===== config.mk =====
export PLATFORM = asap7
export DESIGN_NAME = keypad_scan
export DESIGN_NICKNAME = d
export VERILOG_FILES = /design/src/rtl/keypad_scan.sv
export SDC_FILE = /design/constraint.sdc
export NUM_CORES = 1
export LEC_CHECK = 0
export BUFFER_PORTS_ARGS = -buffer_cell BUFx4_ASAP7_75t_R
export CORE_AREA = 1 1 6.2 10.2
export CORNER = BC
export CTS_CLUSTER_SIZE = 12
export DETAILED_ROUTE_END_ITERATION = 10
export DIE_AREA = 0 0 7.2 11.2
export PLACE_DENSITY_LB_ADDON = 0.12
export SKIP_CTS_REPAIR_TIMING = 1
export SYNTH_ARGS = -nofsm -noshare
export SYNTH_HDL_FRONTEND = slang
export SYNTH_SLANG_ARGS = --single-unit

===== constraint.sdc =====
# times in ps, capacitances in fF
create_clock -name clk -period 210 [get_ports clk]
set_input_delay 42 -clock clk [delete_from_list [all_inputs] [get_ports clk]]
set_output_delay 42 -clock clk [all_outputs]
set_load 5 [all_outputs]

===== src/rtl/keypad_scan.sv =====
// Matrix keypad scanner: active-low column strobes, synchronised and debounced
// row sensing, one {held, code} event per press over a valid/ack handshake.
// Optional auto-repeat while a key is held: define KEYPAD_REPEAT_EN.
module keypad_scan #(
  parameter int N_COLS         = 4,
  parameter int N_ROWS         = 4,
  parameter int DEBOUNCE_TICKS = 3,
  parameter int REPEAT_TICKS   = 32
) (
  input  logic              clk,
  input  logic              rst,
  input  logic              tick,
  input  logic [N_ROWS-1:0] row_n,
  output logic [N_COLS-1:0] col_sel_n,
  output logic [4:0]        key_out,
  output logic              key_valid,
  input  logic              key_ack
);

  localparam int CW = $clog2(N_COLS);
  localparam int RW = $clog2(N_ROWS);

  typedef enum logic [1:0] {SCAN, DEBOUNCE, HELD} state_t;

  state_t            state, state_d;
  logic [CW-1:0]     col, col_d, cand_col, cand_col_d;
  logic [RW-1:0]     cand_row, cand_row_d, hit_row;
  logic [3:0]        cnt, cnt_d, rcnt, rcnt_d;
  logic [3:0]        cand_code, key_code;
  logic [N_ROWS-1:0] rows_meta, rows_s;
  logic              hit, cand_low, key_event;

`ifdef KEYPAD_REPEAT_EN
  localparam int PW = $clog2(REPEAT_TICKS + 1);
  logic [PW-1:0] rpt, rpt_d;
`endif

  function automatic logic [CW-1:0] col_inc(input logic [CW-1:0] c);
    return (c == CW'(N_COLS - 1)) ? '0 : c + CW'(1);
  endfunction

  // Row lines are asynchronous to clk, so nothing downstream sees them raw.
  always_ff @(posedge clk) begin
    if (rst) begin
      rows_meta <= '1;
      rows_s    <= '1;
    end else begin
      rows_meta <= row_n;
      rows_s    <= rows_meta;
    end
  end

  always_comb begin
    hit     = 1'b0;
    hit_row = '0;
    for (int i = N_ROWS - 1; i >= 0; i--) begin
      if (!rows_s[i]) begin
        hit     = 1'b1;
        hit_row = RW'(i);
      end
    end
  end

  assign cand_low  = ~rows_s[cand_row];
  assign cand_code = 4'(int'(cand_row) * N_COLS + int'(cand_col));

  // NOTE: every output of this block gets a default first, otherwise paths
  // that do not assign it would infer a latch.
  always_comb begin
    state_d    = state;
    col_d      = col;
    cand_row_d = cand_row;
    cand_col_d = cand_col;
    cnt_d      = cnt;
    rcnt_d     = rcnt;
    key_event  = 1'b0;
`ifdef KEYPAD_REPEAT_EN
    rpt_d      = rpt;
`endif
    if (tick) begin
      case (state)
        SCAN: begin
          if (hit) begin
            cand_row_d = hit_row;
            cand_col_d = col;
            cnt_d      = '0;
            state_d    = DEBOUNCE;
          end else begin
            col_d = col_inc(col);
          end
        end
        DEBOUNCE: begin
          if (cand_low) begin
            cnt_d = cnt + 4'd1;
            if (cnt == 4'(DEBOUNCE_TICKS - 1)) begin
              state_d   = HELD;
              rcnt_d    = '0;
              key_event = 1'b1;
`ifdef KEYPAD_REPEAT_EN
              rpt_d     = '0;
`endif
            end
          end else begin
            state_d = SCAN;
            col_d   = col_inc(col);
          end
        end
        HELD: begin
`ifdef KEYPAD_REPEAT_EN
          // Repeat pacing pauses once a release starts to be seen.
          if (rcnt == 4'd0) begin
            if (rpt == PW'(REPEAT_TICKS - 1)) begin
              rpt_d     = '0;
              key_event = 1'b1;
            end else begin
              rpt_d = rpt + PW'(1);
            end
          end
`endif
          if (cand_low) begin
            rcnt_d = '0;
          end else if (rcnt == 4'(DEBOUNCE_TICKS - 1)) begin
            rcnt_d  = '0;
            state_d = SCAN;
            col_d   = col_inc(col);
          end else begin
            rcnt_d = rcnt + 4'd1;
          end
        end
        default: state_d = SCAN;
      endcase
    end
  end

  // NOTE: sequential state uses non-blocking assignments so every register
  // samples pre-edge values regardless of statement order.
  always_ff @(posedge clk) begin
    if (rst) begin
      state     <= SCAN;
      col       <= '0;
      col_sel_n <= ~N_COLS'(1);
      cand_row  <= '0;
      cand_col  <= '0;
      cnt       <= '0;
      rcnt      <= '0;
    end else begin
      state     <= state_d;
      col       <= col_d;
      col_sel_n <= ~(N_COLS'(1) << col_d);
      cand_row  <= cand_row_d;
      cand_col  <= cand_col_d;
      cnt       <= cnt_d;
      rcnt      <= rcnt_d;
    end
  end

`ifdef KEYPAD_REPEAT_EN
  always_ff @(posedge clk) begin
    if (rst) rpt <= '0;
    else     rpt <= rpt_d;
  end
`endif

  // A pending unacknowledged event is never overwritten; an ack in the same
  // cycle frees the slot for the new event.
  always_ff @(posedge clk) begin
    if (rst) begin
      key_valid <= 1'b0;
      key_code  <= '0;
    end else if (key_event && (!key_valid || key_ack)) begin
      key_valid <= 1'b1;
      key_code  <= cand_code;
    end else if (key_ack) begin
      key_valid <= 1'b0;
    end
  end

  assign key_out = {state == HELD, key_code};

endmodule


==> results of run 1 <==
-- kinds of logic after synthesis --
group,share of synthesized area [%]
flops,36.4
buf+inv,8.83
compound gates,29.5
simple gates,25.3
-- metal layers --
layer / global-route usage [%] / vias up / routed length (um)
M7: 0 / - / 0
M6: 0 / 0 / 0
M5: 2.10 / 0 / 10
M4: 2.22 / 12 / 32
M3: 18.9 / 90 / 277
M2: 13.1 / 1044 / 156
M1: - / 768 / -
-- power groups by stage --
stage	registers, mW	logic [mW]	clock network (mW)
after floorplan	0.266	0.0785	0
after global placement	0.268	0.0899	0
after detailed placement	0.268	0.0920	0
after CTS	0.259	0.0922	0.136
after global routing	0.260	0.0981	0.141
final	0.259	0.0945	0.135
-- synth_stat cells (3+ instances only) --
cell type | number | area (um^2)
OA31x2 | 3 | 0.656
OR4x1 | 4 | 0.408
OR3x1 | 10 | 0.875
OR2x2 | 9 | 0.787
AND3x1 | 13 | 1.14
BUFx2 | 5 | 0.365
NOR2x1 | 7 | 0.612
OA211x2 | 14 | 1.63
OA21x2 | 10 | 1.02
AND4x1 | 4 | 0.408
AOI211x1 | 5 | 0.875
AND2x2 | 10 | 0.875
AO31x2 | 3 | 0.700
AO221x1 | 3 | 0.437
AOI21x1 | 4 | 0.467
NAND2x1 | 11 | 0.962
INVx1 | 27 | 1.18
AO21x1 | 8 | 0.700
AO211x2 | 3 | 0.700
DFFHQNx1 | 33 | 9.62
-- path summary, 6_finish.rpt --
kind	endpoint	cells past startpoint	from
worst max-delay path	key_out[4]	4	state[0]$_SDFFE_PP0P_
worst min-delay path	rows_meta[2]$_SDFF_PP1_	2	row_n[2]
worst max register to register	col_sel_n[0]$_SDFF_PP0_	6	state[0]$_SDFFE_PP0P_
worst min register to register	rows_s[0]$_SDFF_PP1_	1	rows_meta[0]$_SDFF_PP1_
-- critical path: cells and delay by family, from the launching register on --
kind	cells	cell delay, ps
flip-flops	1	51
buffers and inverters	3	54
AND/OR/NAND/NOR	1	15
-- flip-flops by register name, indices dropped and copies added, names as in the netlist --
register,count
cnt,4
cand_row,2
cand_col,2
col,2
key_valid,1
rcnt,4
rows_meta,4
col_sel_n,4
rows_s,4
key_code,4
state,2
-- cell usage in the layout (no fill, tap or decap), drive strengths merged, types with 4 or more instances in the layout --
master and count:
AND2 10, AND3 13, AND4 4, AO21 8, AOI21 4, AOI211 5, BUF 34, DFFHQN 33
INV 32, NAND2 11, NOR2 7, OA21 10, OA211 14, OR2 9, OR3 11, OR4 4
-- cell type report --
class	instances	area [um^2]
inverters	31	1.44
clock inverters	1	0.0729
fillers	257	15.0
flip-flops and latches	33	9.64
clock buffers	7	0.554
well taps	66	1.92
repair buffers	27	2.61
multi-input cells	131	14.5
-- per-stage QoR --
stage / worst slack, ps / power [mW]
6_report: 8.45 / 0.488
5_1_grt: 4.33 / 0.499
4_1_cts: 1.03 / 0.487
3_5_place_dp: 12.2 / 0.360
3_3_place_gp: 16.1 / 0.358
2_1_floorplan: 19.2 / 0.344
==> run_results.csv, run 1 <==
group,metric,value,unit
status,status,"complete, no violations",
min_path,min_path_type,"input pin to flip-flop",
routing,drt_wl_total,477,um
clocking,cts_root_buffer,"BUFx2",
timing,rsz0062_at_grt,"false",
power,switchingPower,0.143,mW
synthesis,synth_area_per_cell,0.130,um^2
floorplan,die_h,11.2,um
floorplan,ioPinCount,18,
place,dp_hpwl,381,um
synthesis,syn_area,26.4,um^2
floorplan,rows,33,
timing,period_share,96.0,%
global_route,grt_pass1_vias,1869,
floorplan,start_util,57.8,%
power,p_int,0.345,mW
global_route,track_usage,7.64,%
setup_path,crit_fanout,7,
routing,vias,1914,
synthesis,synth-async-reset-ratio,0,%
setup_path,rrSetupSlack,12,ps
setup_path,startpoint_type,"flip-flop",
synthesis,synth.distinct_cells,31,
synthesis,syn_nets,212,
final_layout,syn_to_final_growth,16.2,%
power,switching_share,29.4,%
final_layout,final_area,30.7,um^2
power,p_per_area,15900,nW/um^2
final_layout,fin_util,67.2,%
power,p_seq_share,53.0,%
floorplan,core-area,45.7,um^2
power,p_clk_share,27.6,%
clocking,cts_sinks,33,
routing,routedWlPerCell,1.61,um
setup_path,cp_cell_sequence,"BUFx3 -> NAND2x1 -> INVx2 -> BUFx4",
synthesis,yosys_warnings,1,
final_layout,finalNonFillerCells,296,
global_route,grt_max_degree,16,
synthesis,syn_inst,204,
setup_path,arrival,160,ps
power,p_leak,19.5,nW
timing,drv_slew,0,
timing,relSlewSlack,83.1,%
job,cap_violations,0,
final_layout,antennaDiodeCount,0,
timing,clock_skew,2.69,ps
routing,ant_nets,0,
power,ir_drop,6.61,mV
clocking,cts_buffers,5,
timing,fmax,4960,MHz
clocking,path_clk_slew,23,ps
setup_path,endpoint_kind,"primary output",
setup_path,worstPathRequired,168,ps
final_layout,nets,237,
routing,drc,0,
synthesis,ys.flop_type,"DFFHQNx1",
global_route,grt_pass1_wl,794,um
timing,finalHoldViolCount,0,
synthesis,synth-seq-cells,33,
final_layout,layout-drive-gt1-share,40.4,%
synthesis,synth-seq-area-share,36.4,%
power,power.share.combinational,19.4,%
routing,viasPerCell,6.47,
place,place_congestion,0.497,
clocking,clockBufferDepth,2,
place,placed_cells,286,
timing,tightest_slew,54.0,ps
clocking,cts_tree,"done",
clocking,htreeDepth,2,
setup_path,cp_slowest_cell,"DFFHQNx2",
timing,finalCriticalPeriod,202,ps
routing,drt_iter0_drc,61,
setup_path,cpPeakStageDelay,51,ps
timing,finalSetupViolations,0,
floorplan,fp.dieW,7.20,um
setup_path,setup.worst_path.class,"flip-flop to primary output",
place,placed_area,29.9,um^2
timing,tns,0,ps
place,numPortBuffers,17,
timing,holdWs,21.4,ps
routing,dr.pass1.iters,2,
global_route,grt-ovfl-total,0,
floorplan,dieArea,80.6,um^2
clocking,clk_latency,38,ps
Power figures use the tool's default switching activity.
==> run 2, diff against run 1 <==
--- a/config.mk
+++ b/config.mk
@@ -8,3 +8,5 @@
 export BUFFER_PORTS_ARGS = -buffer_cell BUFx4_ASAP7_75t_R
-export CORE_AREA = 1 1 6.2 10.2
+export CELL_PAD_IN_SITES_DETAIL_PLACEMENT = 1
+export CELL_PAD_IN_SITES_GLOBAL_PLACEMENT = 1
+export CORE_AREA = 0.5 0.5 6.3 10.8
 export CORNER = BC
@@ -12,3 +14,3 @@
 export DETAILED_ROUTE_END_ITERATION = 10
-export DIE_AREA = 0 0 7.2 11.2
+export DIE_AREA = 0 0 6.8 11.3
 export PLACE_DENSITY_LB_ADDON = 0.12
==> constraint.sdc (replaced) <==
# times in ps, capacitances in fF
create_clock -name clk -period 210 [get_ports clk]
set_input_delay 63 -clock clk [delete_from_list [all_inputs] [get_ports clk]]
set_output_delay 63 -clock clk [all_outputs]
set_load 5 [all_outputs]
==> run 2 against run 1 <==
  * Core utilization is 14 points lower
  * Worst setup slack worse by 4.9 ps
  * Clock power hardly changed
  * Die area is 4.7% lower
  * Register-to-register slack hardly changed
  * Critical path type unchanged
  * Critical endpoint unchanged
  * Largest cell class unchanged
  * Total power is 0.38% higher
  * Critical path depth stayed put
  * Worst hold slack better by 10 ps
  * Maximum frequency is 2.4% lower
==> run_results.csv, run 2 (synthesized netlist as in run 1, its figures left out) <==
group,metric,value,unit
setup_path,cp_slowest_cell,"DFFHQNx2",
final_layout,syn_to_final_growth,18.8,%
global_route,grt_pass1_wl,852,um
final_layout,nets,240,
routing,drt_iter0_drc,37,
clocking,clk_latency,37,ps
final_layout,fillers,414,
timing,finalHoldViolCount,0,
setup_path,setup.worst_path.class,"flip-flop to primary output",
clocking,path_clk_slew,22,ps
floorplan,dieArea,76.8,um^2
timing,tns,0,ps
clocking,htreeDepth,2,
timing,relSlewSlack,82.9,%
routing,viasPerCell,6.14,
routing,routedWlPerCell,1.71,um
timing,finalSetupViolations,0,
global_route,grt-ovfl-total,0,
final_layout,antennaDiodeCount,0,
clocking,cts_root_buffer,"BUFx2",
final_layout,layout_common_cells,"32 x DFFHQNx1, 27 x INVx1, 17 x BUFx4, 14 x OA211x2, 13 x AND3x1",
timing,period_share,98.3,%
status,status,"complete, no violations",
global_route,grt_pass1_vias,1965,
floorplan,core-area,58.7,um^2
global_route,grt_max_degree,18,
job,cap_violations,0,
final_layout,layout-drive-gt1-share,41.6,%
timing,clock_skew,2.92,ps
clocking,cts_buffers,5,
setup_path,crit_fanout,3,
timing,tightest_slew,54.8,ps
routing,drc,0,
place,numPortBuffers,17,
place,dp_hpwl,423,um
power,p_leak,20.0,nW
clocking,clockBufferDepth,2,
final_layout,final_common_cell,"DFFHQNx1",
setup_path,cpPeakStageDelay,49,ps
global_route,track_usage,9.18,%
setup_path,worstPathRequired,147,ps
setup_path,path_buf_inv,3,
timing,drv_slew,0,
floorplan,rows,38,
timing,finalCriticalPeriod,206,ps
floorplan,fp.dieW,6.80,um
setup_path,arrival,143,ps
timing,fmax,4840,MHz
setup_path,cp_cell_sequence,"BUFx6f -> NAND2x2 -> INVx2 -> BUFx4",
floorplan,ioPinCount,18,
min_path,min_path_type,"flip-flop to flip-flop",
routing,vias,1897,
setup_path,endpoint_kind,"primary output",
power,ir_drop,8.08,mV
floorplan,die_h,11.3,um
routing,drt_wl_total,527,um
power,finalPower,0.490,mW
routing,ant_nets,0,
floorplan,start_util,45.0,%
power,p_per_area,15600,nW/um^2
clocking,cts_tree,"done",
routing,dr.pass1.iters,2,
clocking,cts_sinks,33,
place,place_congestion,0.523,
setup_path,crit_family,"flip-flops",
setup_path,startpoint_type,"flip-flop",
==> run 2: final timing paths <==
kind	from	end	slack (ps)	depth (start not counted)
max reg2reg	cand_row[1]$_SDFFE_PP0P_	col_sel_n[0]$_SDFF_PP0_	14	5
max	state[0]$_SDFFE_PP0P_	key_out[4]	4	4
min	rows_meta[0]$_SDFF_PP1_	rows_s[0]$_SDFF_PP1_	31	1
min reg2reg	rows_meta[0]$_SDFF_PP1_	rows_s[0]$_SDFF_PP1_	31	1
==> run 2: power by group <==
group / switching, mW / total (mW) / internal [mW]
Sequential: 0.0104 / 0.259 / 0.248
Combinational: 0.0517 / 0.0972 / 0.0455
Clock: 0.0821 / 0.134 / 0.0521
Total: 0.144 / 0.490 / 0.346
==> run 2: layout make-up <==
class	count	area, um^2	share of cell area [%]
clock inverter	1	0.0729	0.232
inverter	31	1.44	4.60
timing repair buffer	30	2.93	9.34
tap	76	2.22	7.06
multi-input combinational	131	14.5	46.3
clock buffer	7	0.554	1.76
sequential	33	9.64	30.7
==> run 2: metrics by stage <==
step                      util (%)  area (um^2)  setup slack, ps  cells  hold slack, ps
final                         53.5         31.4             3.53    309            31.4
after global routing          53.5         31.4            -1.58    309            32.2
after CTS                     52.5         30.8            -18.4    304            31.6
after detailed placement      51.4         30.2             11.3    296            30.9
after global placement        51.4         30.2             15.3    296            30.8
after floorplan                  -         26.4             19.2    204            30.4
==> run 2: metal layers <==
| layer | global-route usage (%) | wire (um) | vias to the layer above |
|---|---|---|---|
| M3 | 22.9 | 323 | 81 |
| M2 | 15.5 | 162 | 1025 |
| M7 | 0 | 0 | - |
| M6 | 0 | 0 | 0 |
| M4 | 1.97 | 26 | 17 |
| M1 | - | - | 774 |
| M5 | 3.05 | 14 | 0 |
==> run 3, diff against run 2 <==
CORE_AREA = 0.5 0.5 6.6 11.3   (was 0.5 0.5 6.3 10.8)
DIE_AREA = 0 0 7.1 11.8   (was 0 0 6.8 11.3)
clock period = 180 ps   (was 210 ps; I/O delays follow)
==> run 3 against run 2 <==
  * The run now ends with negative setup slack unresolved
  * Register-to-register slack lost 19 ps
  * Clock skew up 0.47 ps
  * Core utilization grew 2.0 points
  * Highest routed layer unchanged
  * Worst setup slack worse by 8.9 ps
==> run_results.csv, run 3 (synthesized netlist as in run 1, its figures left out) <==
group,metric,value,unit
status,status,"finished with violations",
clocking,cts_buffers,5,
timing,timing.final.ws_setup,-5.39,ps
setup_path,arrival,218,ps
power,ir_drop,5.14,mV
floorplan,start_util,41.5,%
global_route,grt_pass1_wl,938,um
clocking,cts_root_buffer,"BUFx2",
place,dp_hpwl,473,um
place,place_ws,-9.16,ps
status,violations,"negative setup slack",
setup_path,regToRegStartpoint,"state[1]$_SDFFE_PP0P_",
final_layout,final_common_cell,"BUFx3",
setup_path,setup.worst_path.class,"flip-flop to flip-flop",
clocking,clockBufferDepth,2,
timing,tns,-29.9,ps
timing,clock_skew,3.39,ps
timing,holdWs,31.5,ps
timing,fmax,5390,MHz
floorplan,die_h,11.8,um
timing,rsz0062_at_grt,"true",
floorplan,fp.dieW,7.10,um
setup_path,path_buf_inv,2,
timing,finalHoldViolCount,0,
timing,relSlewSlack,85.0,%
final_layout,antennaDiodeCount,0,
floorplan,ioPinCount,18,
clocking,htreeDepth,2,
place,placed_cells,326,
job,cap_violations,0,
timing,period_share,103,%
routing,drc,0,
clocking,path_clk_slew,23,ps
routing,vias,2012,
setup_path,crit_fanout,5,
setup_path,startpoint_type,"flip-flop",
timing,drv_slew,0,
global_route,grt-ovfl-total,0,
power,p_per_area,18700,nW/um^2
min_path,hp-start,"rows_meta[3]$_SDFF_PP1_",
setup_path,endpoint_kind,"flip-flop",
setup_path,cp_slowest_cell,"DFFHQNx1",
setup_path,cpPeakStageDelay,47,ps
floorplan,rows,39,
final_layout,layout_common_cells,"45 x BUFx3, 32 x DFFHQNx1, 26 x INVx1, 16 x BUFx4, 14 x OA211x2",
final_layout,multi_input_area,15.0,um^2
timing,tightest_slew,48.1,ps
final_layout,layout-drive-gt1-share,50.2,%
global_route,grt_max_degree,14,
final_layout,seqCellArea,9.64,um^2
place,place_congestion,0.516,
power,p_leak,24.2,nW
final_layout,finalNonFillerCells,345,
routing,viasPerCell,5.83,
clocking,cts_tree,"done",
routing,drt_iter0_drc,40,
routing,routedWlPerCell,1.75,um
final_layout,syn_to_final_growth,33.6,%
min_path,min_path_type,"flip-flop to flip-flop",
final_layout,fillers,459,
timing,finalSetupViolations,10,
timing,finalCriticalPeriod,185,ps
floorplan,dieArea,83.8,um^2
global_route,track_usage,9.04,%
routing,drt_wl_total,603,um
setup_path,worstPathRequired,212,ps
routing,ant_nets,0,
setup_path,crit_start,"state[1]$_SDFFE_PP0P_",
place,numPortBuffers,17,
clocking,cts_sinks,33,
setup_path,crit_family,"simple AND/OR/NAND/NOR gates",
floorplan,core-area,63.7,um^2
setup_path,rrSetupSlack,-5,ps
global_route,grt_pass1_vias,2035,
setup_path,cp_cell_sequence,"INVx3 -> BUFx3 -> OR5x1 -> OR2x2 -> NOR2x1 -> OA211x2",
clocking,clk_latency,38,ps
final_layout,nets,275,
routing,dr.pass1.iters,3,
power,finalPower,0.660,mW
run 3: changes by cell type in the layout (fill, tap and decap cells not counted), sizes merged:
cell | previous run | this run
AO211 | 3 | 4
BUF | 37 | 71
INV | 32 | 31
run 3: metal layers:
metal	up-vias	GRT usage, %	wire (um)
M7	-	0	0
M6	0	0	0
M5	0	2.60	15
M4	16	1.97	17
M3	43	23.0	376
M2	1107	15.3	194
M1	846	-	-
run 3: layout make-up:
class	count	area share, %
Timing Repair Buffer	64	17.0
Inverter	31	4.13
Sequential cell	33	27.3
Multi-Input combinational cell	132	42.5
Tap cell	78	6.44
Clock buffer	7	2.60
run 3: metrics by stage:
step	utilization, %	instance area, um^2
after floorplan	-	26.5
after global placement	51.6	32.8
after detailed placement	51.6	32.8
after CTS	53.0	33.8
after global routing	55.4	35.3
final	55.4	35.3
run 3: final timing paths:
kind | depth (start not counted) | endpoint
setup / recovery | 6 | key_code[0]$_SDFFE_PP0P_
hold / removal | 1 | rows_s[3]$_SDFF_PP1_
setup reg to reg | 6 | key_code[0]$_SDFFE_PP0P_
hold reg to reg | 1 | rows_s[3]$_SDFF_PP1_
run 3: power breakdown:
group	internal [mW]	switching [mW]	leakage (nW)
logic	0.0708	0.0700	18.3
clock network	0.124	0.0959	0.761
registers	0.290	0.00873	5.12
